## config.mk

```make
export PLATFORM = ihp-sg13g2
export DESIGN_NAME = axi_read_arbiter_flat
export DESIGN_NICKNAME = d
export VERILOG_FILES = /design/src/rtl/axi_read_arbiter_pkg.sv /design/src/rtl/axi_read_arbiter_if.sv /design/src/rtl/axi_addr_decoder.sv /design/src/rtl/axi_read_arbiter.sv /design/src/flat_wrapper.sv
export SDC_FILE = /design/constraint.sdc
export NUM_CORES = 1
export LEC_CHECK = 0
export ABC_CLOCK_PERIOD_IN_PS = 2220
export BUFFER_PORTS_ARGS = -buffer_cell sg13g2_buf_2
export CAP_MARGIN = 20
export CORE_ASPECT_RATIO = 0.7
export CORE_MARGIN = 20
export CORE_UTILIZATION = 32
export CTS_CLUSTER_SIZE = 8
export DETAILED_ROUTE_END_ITERATION = 6
export PLACE_DENSITY = 0.58
export SYNTH_ARGS = -nofsm -noshare
export SYNTH_HDL_FRONTEND = slang
export SYNTH_SLANG_ARGS = --single-unit
```

## constraint.sdc

```tcl
create_clock -name ACLK -period 2.22 [get_ports ACLK]
set_input_delay 0.111 -clock ACLK [delete_from_list [all_inputs] [get_ports ACLK]]
set_output_delay 0.111 -clock ACLK [all_outputs]
set_load 0.02 [all_outputs]
```

## src/rtl/axi_read_arbiter_pkg.sv

```systemverilog
// Shared AXI bridge definitions: slave address map, read-side FSM states
// and the default/dummy routing indices used by the arbiters and muxes.
package axi_pkg;

   localparam int AXI_NUM_M     = 3;
   localparam int AXI_NUM_S     = 6;
   localparam int AXI_MIDX_BITS = 2;
   localparam int AXI_SIDX_BITS = 3;

   // Dummy master never drives valid; default slave answers decode errors;
   // dummy slave is never ready.
   localparam logic [AXI_MIDX_BITS-1:0] AXI_DUMMY_M   = AXI_MIDX_BITS'(AXI_NUM_M);
   localparam logic [AXI_SIDX_BITS-1:0] AXI_DEFAULT_S = AXI_SIDX_BITS'(AXI_NUM_S);
   localparam logic [AXI_SIDX_BITS-1:0] AXI_DUMMY_S   = AXI_SIDX_BITS'(AXI_NUM_S + 1);

   // Slave windows, inclusive limits.
   localparam logic [31:0] ROM_BASE  = 32'h0000_0000;
   localparam logic [31:0] ROM_LIMIT = 32'h0000_3FFF;
   localparam logic [31:0] IM_BASE   = 32'h0001_0000;
   localparam logic [31:0] IM_LIMIT  = 32'h0001_FFFF;
   localparam logic [31:0] DM_BASE   = 32'h0002_0000;
   localparam logic [31:0] DM_LIMIT  = 32'h0002_FFFF;
   localparam logic [31:0] DMA_BASE  = 32'h1002_0000;
   localparam logic [31:0] DMA_LIMIT = 32'h1002_0400;
   localparam logic [31:0] WDT_BASE  = 32'h1001_0000;
   localparam logic [31:0] WDT_LIMIT = 32'h1001_03FF;
   localparam logic [31:0] DRAM_BASE  = 32'h2000_0000;
   localparam logic [31:0] DRAM_LIMIT = 32'h201F_FFFF;

   typedef enum logic [1:0] {IDLE, ADDR, DATA} rd_state_e;

   function automatic logic in_range(logic [31:0] a, logic [31:0] base, logic [31:0] limit);
      return (a >= base) && (a <= limit);
   endfunction

endpackage

```

## src/rtl/axi_read_arbiter_if.sv

```systemverilog
// Read-address/read-data handshake bundle seen by the read arbiter.
interface axi_read_arbiter_if import axi_pkg::*; #(
   parameter int NUM_M     = AXI_NUM_M,
   parameter int NUM_S     = AXI_NUM_S,
   parameter int MIDX_BITS = AXI_MIDX_BITS,
   parameter int SIDX_BITS = AXI_SIDX_BITS
);
   logic [NUM_M-1:0][31:0]          ARADDR_M;
   logic [NUM_M-1:0]                ARVALID_M;
   logic [NUM_S:0]                  ARREADY_S;
   logic [NUM_S:0]                  RVALID_S;
   logic [NUM_S:0]                  RLAST_S;
   logic [NUM_M-1:0]                RREADY_M;
   logic [NUM_S:0][MIDX_BITS-1:0]   SRIdx;
   logic [NUM_M-1:0][SIDX_BITS-1:0] MRIdx;

   // Arbiter side: consumes handshakes, produces routing indices.
   modport slave (
      input  ARADDR_M, ARVALID_M, ARREADY_S, RVALID_S, RLAST_S, RREADY_M,
      output SRIdx, MRIdx
   );

   // Bus side: drives handshakes, observes routing indices.
   modport master (
      output ARADDR_M, ARVALID_M, ARREADY_S, RVALID_S, RLAST_S, RREADY_M,
      input  SRIdx, MRIdx
   );
endinterface

```

## src/rtl/axi_addr_decoder.sv

```systemverilog
// Combinational address -> slave index decode; unmapped goes to default slave.
module axi_addr_decoder import axi_pkg::*; (
   input  logic [31:0]              addr,
   output logic [AXI_SIDX_BITS-1:0] sidx
);

   // Windows do not overlap, so priority order is irrelevant.
   always_comb begin
      sidx = AXI_DEFAULT_S;
      if      (in_range(addr, ROM_BASE,  ROM_LIMIT))  sidx = AXI_SIDX_BITS'(0);
      else if (in_range(addr, IM_BASE,   IM_LIMIT))   sidx = AXI_SIDX_BITS'(1);
      else if (in_range(addr, DM_BASE,   DM_LIMIT))   sidx = AXI_SIDX_BITS'(2);
      else if (in_range(addr, DMA_BASE,  DMA_LIMIT))  sidx = AXI_SIDX_BITS'(3);
      else if (in_range(addr, WDT_BASE,  WDT_LIMIT))  sidx = AXI_SIDX_BITS'(4);
      else if (in_range(addr, DRAM_BASE, DRAM_LIMIT)) sidx = AXI_SIDX_BITS'(5);
   end

endmodule

```

## src/rtl/axi_read_arbiter.sv

```systemverilog
// Per-slave read arbiter: round-robin grant per slave, held until the last
// R beat is accepted. Owns all read-path routing state (SRIdx / MRIdx).
module axi_read_arbiter import axi_pkg::*; #(
   parameter int NUM_M     = AXI_NUM_M,
   parameter int NUM_S     = AXI_NUM_S,
   parameter int MIDX_BITS = AXI_MIDX_BITS,
   parameter int SIDX_BITS = AXI_SIDX_BITS
) (
   input logic               ACLK,
   input logic               ARESET,
   axi_read_arbiter_if.slave bus
);

   localparam logic [MIDX_BITS-1:0] IDLE_M = MIDX_BITS'(NUM_M);
   localparam logic [SIDX_BITS-1:0] IDLE_S = SIDX_BITS'(NUM_S + 1);

   logic [NUM_M-1:0][AXI_SIDX_BITS-1:0] dec;
   logic [NUM_M-1:0]                    busy;
   logic [NUM_S:0]                      gnt_vld, rel;
   logic [NUM_S:0][MIDX_BITS-1:0]       gnt_m, sr_q;
   logic [NUM_M-1:0][SIDX_BITS-1:0]     mr_q;

   for (genvar m = 0; m < NUM_M; m++) begin : g_mst
      axi_addr_decoder u_dec (.addr(bus.ARADDR_M[m]), .sidx(dec[m]));
      assign busy[m] = (mr_q[m] != IDLE_S);
   end

   for (genvar s = 0; s <= NUM_S; s++) begin : g_slv
      rd_state_e            state_q, state_d;
      logic [MIDX_BITS-1:0] rr_ptr, win, sr;
      logic [NUM_M-1:0]     cand;
      logic                 found, ar_hs, rl_hs;

      assign ar_hs = bus.ARVALID_M[sr] && bus.ARREADY_S[s];
      assign rl_hs = bus.RVALID_S[s] && bus.RLAST_S[s] && bus.RREADY_M[sr];

      // Round-robin pick: first idle requester at or after rr_ptr.
      always_comb begin
         int idx;
         idx   = 0;
         found = 1'b0;
         win   = '0;
         for (int m = 0; m < NUM_M; m++)
            cand[m] = bus.ARVALID_M[m] && (dec[m] == AXI_SIDX_BITS'(s)) && !busy[m];
         for (int k = 0; k < NUM_M; k++) begin
            idx = (int'(rr_ptr) + k) % NUM_M;
            if (!found && cand[idx]) begin
               found = 1'b1;
               win   = MIDX_BITS'(idx);
            end
         end
      end

      // Next state: grant, address handshake, last-beat handshake.
      always_comb begin
         state_d = state_q;
         case (state_q)
            IDLE:    if (found) state_d = ADDR;
            ADDR:    if (ar_hs) state_d = DATA;
            DATA:    if (rl_hs) state_d = IDLE;
            default: state_d = IDLE;
         endcase
      end

      assign gnt_vld[s] = (state_q == IDLE) && found;
      assign gnt_m[s]   = win;
      assign rel[s]     = (state_q == DATA) && rl_hs;
      assign sr_q[s]    = sr;

      // State, routed master and fairness pointer.
      always_ff @(posedge ACLK) begin
         if (ARESET) begin
            state_q <= IDLE;
            rr_ptr  <= '0;
            sr      <= IDLE_M;
         end else begin
            state_q <= state_d;
            if (gnt_vld[s]) begin
               sr     <= win;
               rr_ptr <= (win == MIDX_BITS'(NUM_M - 1)) ? '0 : win + 1'b1;
            end else if (rel[s]) begin
               sr <= IDLE_M;
            end
         end
      end
   end

   // Per-master route doubles as the busy flag; a master is never granted
   // and released on the same edge, so the two updates cannot collide.
   always_ff @(posedge ACLK) begin
      if (ARESET) begin
         mr_q <= {NUM_M{IDLE_S}};
      end else begin
         for (int m = 0; m < NUM_M; m++) begin
            for (int s = 0; s <= NUM_S; s++) begin
               if (rel[s] && sr_q[s] == MIDX_BITS'(m))     mr_q[m] <= IDLE_S;
               if (gnt_vld[s] && gnt_m[s] == MIDX_BITS'(m)) mr_q[m] <= SIDX_BITS'(s);
            end
         end
      end
   end

   assign bus.SRIdx = sr_q;
   assign bus.MRIdx = mr_q;

endmodule

```

## src/flat_wrapper.sv

```systemverilog
// flat-port wrapper written by rule: the top's interface ports become plain ports
module axi_read_arbiter_flat import axi_pkg::*;
#(
   parameter int NUM_M     = AXI_NUM_M,
   parameter int NUM_S     = AXI_NUM_S,
   parameter int MIDX_BITS = AXI_MIDX_BITS,
   parameter int SIDX_BITS = AXI_SIDX_BITS
)
  (ACLK, ARESET, bus_ARADDR_M, bus_ARVALID_M, bus_ARREADY_S, bus_RVALID_S, bus_RLAST_S, bus_RREADY_M, bus_SRIdx, bus_MRIdx);
  axi_read_arbiter_if #(.NUM_M(NUM_M), .NUM_S(NUM_S), .MIDX_BITS(MIDX_BITS), .SIDX_BITS(SIDX_BITS)) bus_i ();
  input logic ACLK;
  input logic ARESET;
  input wire logic [$bits(bus_i.ARADDR_M)-1:0] bus_ARADDR_M;
  input wire logic [$bits(bus_i.ARVALID_M)-1:0] bus_ARVALID_M;
  input wire logic [$bits(bus_i.ARREADY_S)-1:0] bus_ARREADY_S;
  input wire logic [$bits(bus_i.RVALID_S)-1:0] bus_RVALID_S;
  input wire logic [$bits(bus_i.RLAST_S)-1:0] bus_RLAST_S;
  input wire logic [$bits(bus_i.RREADY_M)-1:0] bus_RREADY_M;
  output wire logic [$bits(bus_i.SRIdx)-1:0] bus_SRIdx;
  output wire logic [$bits(bus_i.MRIdx)-1:0] bus_MRIdx;
  assign bus_i.ARADDR_M = bus_ARADDR_M;
  assign bus_i.ARVALID_M = bus_ARVALID_M;
  assign bus_i.ARREADY_S = bus_ARREADY_S;
  assign bus_i.RVALID_S = bus_RVALID_S;
  assign bus_i.RLAST_S = bus_RLAST_S;
  assign bus_i.RREADY_M = bus_RREADY_M;
  assign bus_SRIdx = bus_i.SRIdx;
  assign bus_MRIdx = bus_i.MRIdx;
  axi_read_arbiter #(.NUM_M(NUM_M), .NUM_S(NUM_S), .MIDX_BITS(MIDX_BITS), .SIDX_BITS(SIDX_BITS)) u_core (.ACLK(ACLK), .ARESET(ARESET), .bus(bus_i));
endmodule
```

# Yosys cells after proc, flatten, opt, wreduce, memory -nomap -nowiden
# Cells that the tools add are included.
dict set report totals {
  register_bits 51
  inputBits 125
}
dict set report op_classes {
  addsub 21
  div_mod_pow 21
  order_cmp 61
  eq_ne 84
  mux 242
  n_reduce_logical 218
}
# operator n
set ops {}
lappend ops {{$lt 32x4->1 const B} 21}
lappend ops {{$mod 32x3->32 const B} 14}
lappend ops {{$mod 3x3->32 const B} 7}
lappend ops {{$ge 32x29->1 const B} 6}
lappend ops {{$le 32x29->1 const B} 6}
lappend ops {{$mux 2} 81}
lappend ops {{$logic_and 1x1->1} 148}
lappend ops {{$mux 3} 36}
lappend ops {{$ge 32x17->1 const B} 3}
lappend ops {{$ge 32x18->1 const B} 3}
lappend ops {{$ge 32x30->1 const B} 3}
lappend ops {{$le 32x14->1 const B} 3}
lappend ops {{$le 32x17->1 const B} 3}
lappend ops {{$le 32x18->1 const B} 3}
lappend ops {{$le 32x30->1 const B} 3}
lappend ops {{$mux 1} 83}
lappend ops {{$bmux 1 s2} 35}
lappend ops {{$eq 2x1->1 const B} 21}
lappend ops {{$eq 2x2->1 const B} 21}
lappend ops {{$logic_not 2->1} 21}
lappend ops {{$ne 2x1->1 const B} 21}
lappend ops {{$pmux 2 s3} 7}
lappend ops {{$reduce_bool 14->1} 3}
lappend ops {{$reduce_bool 12->1} 3}
lappend ops {{15 further kinds} 92}

# Logic depth before layout (Yosys ltp)
# Gate-level depths: netlist (run 1).
dict set report depth {
  word_depth 36
  ltp_mapped 12
}

# Hierarchy
# Synthesis (run 1) repeated with hierarchy kept, for this count alone.
dict set report hier_totals {
  hier_cells 690
  hier_area_um2 8766.7
}
# module n_inst cells_each area_each_um2 seq_area_each_um2
set modules_own_cells {}
lappend modules_own_cells {axi_read_arbiter 1 597 7770.5 2498.4}
lappend modules_own_cells {axi_addr_decoder 3 31 332.0 0.0}

# Least setup slack after synthesis (run 1)
# Ideal clock, no wire load.
dict set report synth_timing {
  path_type {flip-flop to flip-flop}
  startpoint {register u_core.mr_q (netlist bit u_core.bus.MRIdx[5])}
  endpoint {register u_core.mr_q (netlist bit u_core.bus.MRIdx[1])}
  setup_ns 0.134
  arrival_ns 1.535
  required_time_ns 2.086
  path_slack_ns 0.551
  stages_incl_launch_ff 10
  synth_period_minus_slack_ns 1.669
  path_cell_list {dfrbpq_1 -> nand4_1 -> or2_2 -> nor4_1 -> o21ai_1 -> a22oi_1 -> and3_1 -> and4_1 -> or4_1 -> nand4_1}
}
dict set report synth_between {
  elab_chain_len 26
}
# element line_no
set synth_rtl {}
lappend synth_rtl {{start, declared} axi_read_arbiter.sv:21} ;# logic [NUM_M-1:0][SIDX_BITS-1:0] mr_q;
lappend synth_rtl {{start signal, assigned} axi_read_arbiter.sv:92} ;# mr_q <= {NUM_M{IDLE_S}};
lappend synth_rtl {{start signal, assigned by index} axi_read_arbiter.sv:97} ;# if (gnt_vld[s] && gnt_m[s] == MIDX_BITS'(m)) mr_q[m] <= SIDX_BITS'(s);
lappend synth_rtl {{$ne 3x3->1 (*)} axi_read_arbiter.sv:25} ;# assign busy[m] = (mr_q[m] != IDLE_S);
lappend synth_rtl {{$logic_not 1->1 (*)} axi_read_arbiter.sv:44} ;# cand[m] = bus.ARVALID_M[m] && (dec[m] == AXI_SIDX_BITS'(s)) && !busy[m];
lappend synth_rtl {{$logic_and 1x1->1} axi_read_arbiter.sv:44}
lappend synth_rtl {{$bmux 1 s2} axi_read_arbiter.sv:47} ;# if (!found && cand[idx]) begin
lappend synth_rtl {{$mux 1 (not written as such) (2 in series)} axi_read_arbiter.sv:47}
lappend synth_rtl {{$mux 1} axi_read_arbiter.sv:47}
lappend synth_rtl {{$logic_not 1->1} axi_read_arbiter.sv:47}
lappend synth_rtl {{$logic_and 1x1->1} axi_read_arbiter.sv:47}
lappend synth_rtl {{[9 not listed]} -}
lappend synth_rtl {{$mux 3} axi_read_arbiter.sv:96} ;# if (rel[s] && sr_q[s] == MIDX_BITS'(m)) mr_q[m] <= IDLE_S;
lappend synth_rtl {{$mux 3} axi_read_arbiter.sv:97}
lappend synth_rtl {{$mux 3} axi_read_arbiter.sv:96}
lappend synth_rtl {{$mux 3} axi_read_arbiter.sv:97}
lappend synth_rtl {{$mux 2} axi_read_arbiter.sv:96}
lappend synth_rtl {{$mux 2} axi_read_arbiter.sv:97}
lappend synth_rtl {{$mux 2} axi_read_arbiter.sv:96}
lappend synth_rtl {{$mux 2} axi_read_arbiter.sv:97}
# Every way passes the cells marked *; elsewhere a longest branch is shown, timed or not. The select of a mux whose other input is x is not followed.
# A chain may end at the register's enable or synchronous reset.

# Worst setup path after layout (run 1)
dict set report layout_timing {
  startpoint {register u_core.mr_q (netlist bit u_core.bus.MRIdx[2])}
  endpoint {register u_core.mr_q (netlist bit u_core.bus.MRIdx[3])}
}
dict set report layout_between {
  elab_chain_len 28
}
# element line_no
set layout_rtl {}
lappend layout_rtl {{$ne 3x3->1 (*)} axi_read_arbiter.sv:25}
lappend layout_rtl {{$logic_not 1->1 (*)} axi_read_arbiter.sv:44}
lappend layout_rtl {{$logic_and 1x1->1} axi_read_arbiter.sv:44}
lappend layout_rtl {{$bmux 1 s2} axi_read_arbiter.sv:47}
lappend layout_rtl {{$mux 1 (not written as such) (2 in series)} axi_read_arbiter.sv:47}
lappend layout_rtl {{$mux 1} axi_read_arbiter.sv:47}
lappend layout_rtl {{$logic_not 1->1} axi_read_arbiter.sv:47}
lappend layout_rtl {{$logic_and 1x1->1} axi_read_arbiter.sv:47}
lappend layout_rtl {{[11 not listed]} -}
lappend layout_rtl {{$mux 3} axi_read_arbiter.sv:96}
lappend layout_rtl {{$mux 3} axi_read_arbiter.sv:97}
lappend layout_rtl {{$mux 2} axi_read_arbiter.sv:96}
lappend layout_rtl {{$mux 2} axi_read_arbiter.sv:97}
lappend layout_rtl {{$mux 2} axi_read_arbiter.sv:96}
lappend layout_rtl {{$mux 2} axi_read_arbiter.sv:97}
lappend layout_rtl {{$mux 1} axi_read_arbiter.sv:96}
lappend layout_rtl {{$mux 1} axi_read_arbiter.sv:97}
# Marked as above.

==> results of run 1 <==
[area by class of cell]
type	count	area (um2)
Clock inverter	5	27.22
Fill cell	1705	15280
Inverter	33	179.6
Tie cell	51	370.1
Clock buffer	9	212.3
Multi-Input combinational cell	556	5371
Sequential cell	51	2498
Timing Repair Buffer	173	1522
[power by group through the flow]
stage	Clock (mW)	Sequential (mW)	Combinational, mW
after global routing	0.598	1.23	0.306
after CTS	0.570	1.23	0.274
after floorplan	0	1.25	0.140
after detailed placement	0	1.24	0.273
final	0.557	1.23	0.278
after global placement	0	1.24	0.272
[worst max-delay path, cell delays in order, from the launching register on]
cell and delay [ns]:
dfrbpq_1 0.20, and4_1 0.25, nand4_1 0.26, nor3_1 0.25, o21ai_1 0.19, and4_1 0.14
nor4_1 0.17, buf_1 0.16, nand3b_1 0.10, o21ai_1 0.07, a22oi_1 0.07
[worst max-delay path by stage]
stage | end | startpoint | slack (ns) | cells past startpoint
after global routing | u_core.bus.MRIdx[3] | u_core.bus.MRIdx[2] | 0.1 | 10
after CTS | u_core.bus.MRIdx[3] | u_core.bus.MRIdx[2] | 0.31 | 10
after global placement | u_core.bus.MRIdx[1] | bus_ARVALID_M[2] | 0.27 | 10
after detailed placement | u_core.bus.MRIdx[1] | bus_ARVALID_M[2] | 0.21 | 10
final | u_core.bus.MRIdx[3] | u_core.bus.MRIdx[2] | 0.23 | 10
after floorplan | u_core.bus.MRIdx[1] | u_core.bus.MRIdx[5] | 0.55 | 9
[registers in the layout (all words and copies together), names as in the netlist]
name / count
u_core.bus.MRIdx: 9
u_core.g_slv.rr_ptr: 14
u_core.g_slv.sr: 14
u_core.g_slv.state_q: 14
[placed cells by master, fill, tap and decap left out, types with 28 or more instances in the layout]
cell type  netlist  routed
nor2b_1         35      35
nand3_1         30      30
nor4_1          31      31
nand2_1         65      65
inv_1           33      38
buf_2            3     147
nor3_1          35      35
nand2b_1        31      31
nor2_1          57      57
nand4_1         28      28
o21ai_1         53      53
tiehi            1      51
dfrbpq_1        51      51
a21oi_1         64      64
[metal layers]
metal | wire length (um) | global-route usage
Metal5 | 0 | 0
Metal4 | 430 | 0
Metal3 | 12190 | 0.1438
Metal2 | 12020 | 0.1753
[cell families after synthesis]
family / Yosys count / share of synthesized area
other cells: 1 / 0.0008694
flops: 51 / 0.2993
compound gates: 146 / 0.1675
mux: 8 / 0.01826
simple gates: 402 / 0.4575
buf+inv: 62 / 0.05651
[through the flow]
| step | utilization | total power [mW] |
|---|---|---|
| floorplan | - | 1.386 |
| global placement | 0.3904 | 1.517 |
| detailed placement | 0.3904 | 1.517 |
| CTS | 0.3998 | 2.076 |
| global route | 0.3998 | 2.137 |
| finish | 0.3998 | 2.068 |
==> run summary, run 1 <==
n_diodes: 0
synthesized flop and latch total: 51
fraction of layout cells with a size suffix above 1: 0.1948
Critical Path RT: 2.27 ns
Area contributors post-synth: dfrbpq_1 (30%), a21oi_1 (7.0%), o21ai_1 (5.8%)
most numerous cell in the Yosys netlist: nand2_1
worst slew pin tran: 0.4245 ns
RSZ-0062 raised after global routing: no
share of power burned in registers: 0.596
routed vias: 5333
Hold Path Class: in2reg
Leakage Power: 981.1 nW
Hold Fails Final Rpt: 0
pin count of the biggest net entering global routing: 9
Hold Path Cell Cnt: 2
Post-CTS Hold Buffers: 0
post-synth top area cell: dfrbpq_1
TritonCTS buffer count: 9
DIE AREA: 0.04082 mm2
initial antenna violation count: 0
HP Start: ARESET
Clock Latency Late Sink: 0.18 ns
max-slew violations: 0
vias per cell: 6.074
setup TNS: 0 ns
drt first pass iters: 4
peak supply drop: 4.822 mV
Iter 0 DRT Violations: 360
Worst setup SP type: flip-flop
max-fanout violation count: 0
Synth Area per Inst: 12.46 um2
switching pwr: 0.4223 mW
hold slack: 0.1066 ns
wire length per cell: 28.06 um
clock buffer depth: 2
Post-Place Cells: 864
CP Capture Type: flip-flop
routability cong.: 0.5601
yosys warns: 1
reg2reg end: u_core.bus.MRIdx[3]
clk sinks: 51
hold worst-path end: u_core.g_slv[4].rr_ptr[0]
Synth Flop Type: dfrbpq_1
run status: completed
Die H: 175.1 um
GRT Util Overall: 0.07904
Reg2Reg Launch Point: u_core.bus.MRIdx[2]
final non-filler cell area: 0.01018 mm2
first-pass GRT wire length: 36600 um
crit path max fanout: 7
worst reg-to-reg setup slack: 0.23 ns
FP Rows: 35
IO Pins: 148
Final setup viols: 0
Tap Cells: 0
setup ws final: 0.2263 ns
Fmax: 501.6 MHz
P&R area growth vs syn: 21.95%
clock network fraction of design power: 0.270
Critical Path AT: 2.04 ns
post-synthesis sequential area ratio: 0.2993
grt ovf: 0
Post-synth top cells: nand2_1 (65), a21oi_1 (64), nor2_1 (57)
internal power: 1.645 mW
Initial Util: 0.3278
top cell type's share of synthesized area: 0.2993
Final #Nets: 1000
Clk pin slew, worst setup/hold paths: 0.03 ns
min Tclk post-route: 1.994 ns
placed inst area: 0.009941 mm2
Yosys cell types: 34
htree depth: 3
Post-Route WL: 24640 um
Post-CTS Resized: 0
core area: 0.02547 mm2
fin crit share: 0.8981
crit path kind: reg2reg
# port buffers: 147
DRC: 0
synthesized instance count: 670
Antenna Nets Post-Route: 0
hpwl dp: 21380 um
vias in the first global route: 5380
post-route insts no fill: 878
Clock Tree Root: buf_8
Die Wd: 233.1 um
Comb power frac: 0.134
max cap viols: 0
PwrDens: 203.1 mW/mm2
clk_skew: 0.006063 ns
CTS tree: built
Post-CTS Setup Inserts: 0
worst reg2reg path depth: 10
worst rel slew slack: 0.8307
worst slack, placed: 0.2140 ns
Sw Ratio: 0.2042
Mapped Area: 0.008348 mm2
(Power assumes the default switching activity.)
==> run 2, diff against run 1 <==
--- a/config.mk
+++ b/config.mk
@@ -8,11 +8,11 @@
 export ABC_CLOCK_PERIOD_IN_PS = 2220
 export BUFFER_PORTS_ARGS = -buffer_cell sg13g2_buf_2
 export CAP_MARGIN = 20
-export CORE_ASPECT_RATIO = 0.7
 export CORE_MARGIN = 20
 export CORE_UTILIZATION = 32
 export CTS_CLUSTER_SIZE = 8
 export DETAILED_ROUTE_END_ITERATION = 6
+export MAX_ROUTING_LAYER = Metal4
 export PLACE_DENSITY = 0.58
 export SYNTH_ARGS = -nofsm -noshare
 export SYNTH_HDL_FRONTEND = slang
==> constraint.sdc (replaced) <==
create_clock -name ACLK -period 2.22 [get_ports ACLK]
set_input_delay 0.111 -clock ACLK [delete_from_list [all_inputs] [get_ports ACLK]]
set_output_delay 0.111 -clock ACLK [all_outputs]
set_load 0.05 [all_outputs]
==> run summary, run 2 (synthesis gave the netlist of run 1 again) <==
Initial Util: 0.3260
initial antenna violation count: 0
CTS tree: built
global-route Metal4 utilization: 0
peak supply drop: 4.352 mV
WL Metal2: 13840 um
routability cong.: 0.6244
Die H: 201.5 um
Fmax: 490.2 MHz
WL Metal3: 10100 um
crit path max fanout: 4
Critical Path RT: 2.27 ns
Clock Latency Late Sink: 0.18 ns
worst slack, placed: 0.1967 ns
clock buffer depth: 2
htree depth: 3
max-fanout violation count: 0
grt ovf: 0
placed inst area: 0.009977 mm2
min Tclk post-route: 2.040 ns
Post-CTS Resized: 0
Hold Fails Final Rpt: 0
n_diodes: 0
DIE AREA: 0.04061 mm2
worst slew pin tran: 0.3768 ns
vias in the first global route: 5294
share of power burned in registers: 0.592
Worst setup SP type: flip-flop
max cap viols: 0
switching pwr: 0.4319 mW
Comb power frac: 0.141
Critical Path AT: 2.09 ns
drt first pass iters: 4
setup ws final: 0.1802 ns
clk_skew: 0.005496 ns
RSZ-0062 raised after global routing: no
hpwl dp: 21220 um
P&R area growth vs syn: 22.39%
Hold Path Class: in2reg
Clock Tree Root: buf_8
Tap Cells: 0
Metal2 usage in global routing: 0.2101
wire length per cell: 27.90 um
internal power: 1.646 mW
Clk pin slew, worst setup/hold paths: 0.04 ns
hold slack: 0.1204 ns
crit path kind: reg2reg
TritonCTS buffer count: 9
clock network fraction of design power: 0.266
routed length on Metal4: 694 um
Final setup viols: 0
Antenna Nets Post-Route: 0
setup TNS: 0 ns
largest registers: u_core.g_slv.rr_ptr (14), u_core.g_slv.sr (14), u_core.g_slv.state_q (14)
Die Wd: 201.5 um
final non-filler cell area: 0.01022 mm2
pin count of the biggest net entering global routing: 9
first-pass GRT wire length: 36250 um
Metal3 Use GR: 0.1218
GRT Util Overall: 0.1116
Iter 0 DRT Violations: 330
max-slew violations: 0
Leakage Power: 988.3 nW
most common cell after layout, fill and taps aside: buf_2
Total Power: 2.079 mW
fraction of layout cells with a size suffix above 1: 0.1937
GRT busiest layer: Metal2
core area: 0.02560 mm2
FP Rows: 42
commonest non-fill, non-tap cells in the layout: buf_2 (147), nand2_1 (65), a21oi_1 (64)
routed vias: 5361
DRC: 0
clk sinks: 51
Sw Ratio: 0.2078
vias per cell: 6.071
Post-Route WL: 24630 um
Post-CTS Hold Buffers: 0
PwrDens: 203.4 mW/mm2
IO Pins: 148
worst rel slew slack: 0.8497
CP Capture Type: flip-flop
# port buffers: 147
run status: completed
Post-CTS Setup Inserts: 0
Final #Nets: 1005
fin crit share: 0.9188
==> run 2: cell types whose count changed in the layout (fill, tap and decap cells not counted), sizes merged <==
cell | before | now
buf | 182 | 187
==> run 2: worst max-delay path, stage by stage, from the launching register on <==
cell	delay, ns
dfrbpq_1	0.20
nand4_1	0.27
or2_2	0.23
nor4_1	0.30
o21ai_1	0.24
a22oi_1	0.17
and3_1	0.16
and4_1	0.16
or4_1	0.09
nand4_1	0.09
==> run 2: through the flow <==
step | std cells | utilization
after CTS | 883 | 0.3990
after global routing | 883 | 0.3990
after global placement | 869 | 0.3897
after detailed placement | 869 | 0.3897
final | 883 | 0.3990
after floorplan | 720 | -
==> run 2: area by class of cell <==
cell class / instances / area, um2
flip-flops and latches: 51 / 2498
clock inverters: 5 / 27.22
multi-input cells: 556 / 5371
clock buffers: 9 / 212.3
inverters: 33 / 179.6
fillers: 1720 / 15390
repair buffers: 178 / 1559
tie cells: 51 / 370.1
==> run 2: final timing paths <==
check                            start                         end  slack, ns  cells after the start
max                u_core.bus.MRIdx[5]         u_core.bus.MRIdx[1]       0.18                      9
min                   bus_ARREADY_S[0]  u_core.g_slv[0].state_q[1]       0.12                      3
min reg2reg  u_core.g_slv[6].rr_ptr[0]   u_core.g_slv[6].rr_ptr[0]       0.31                      2
max reg2reg        u_core.bus.MRIdx[5]         u_core.bus.MRIdx[1]       0.18                      9
==> run 2: routing by layer <==
layer   vias up  share of wire
Metal1     2811              -
Metal5        -              0
Metal4        0          0.028
Metal3      127           0.41
Metal2     2423           0.56
==> run 2: power by group through the flow <==
stage	sequential (mW)	combinational [mW]	clock [mW]
4_1_cts	1.23	0.293	0.570
3_5_place_dp	1.24	0.292	0
5_1_grt	1.23	0.322	0.608
3_3_place_gp	1.24	0.292	0
6_report	1.23	0.294	0.553
2_1_floorplan	1.26	0.140	0
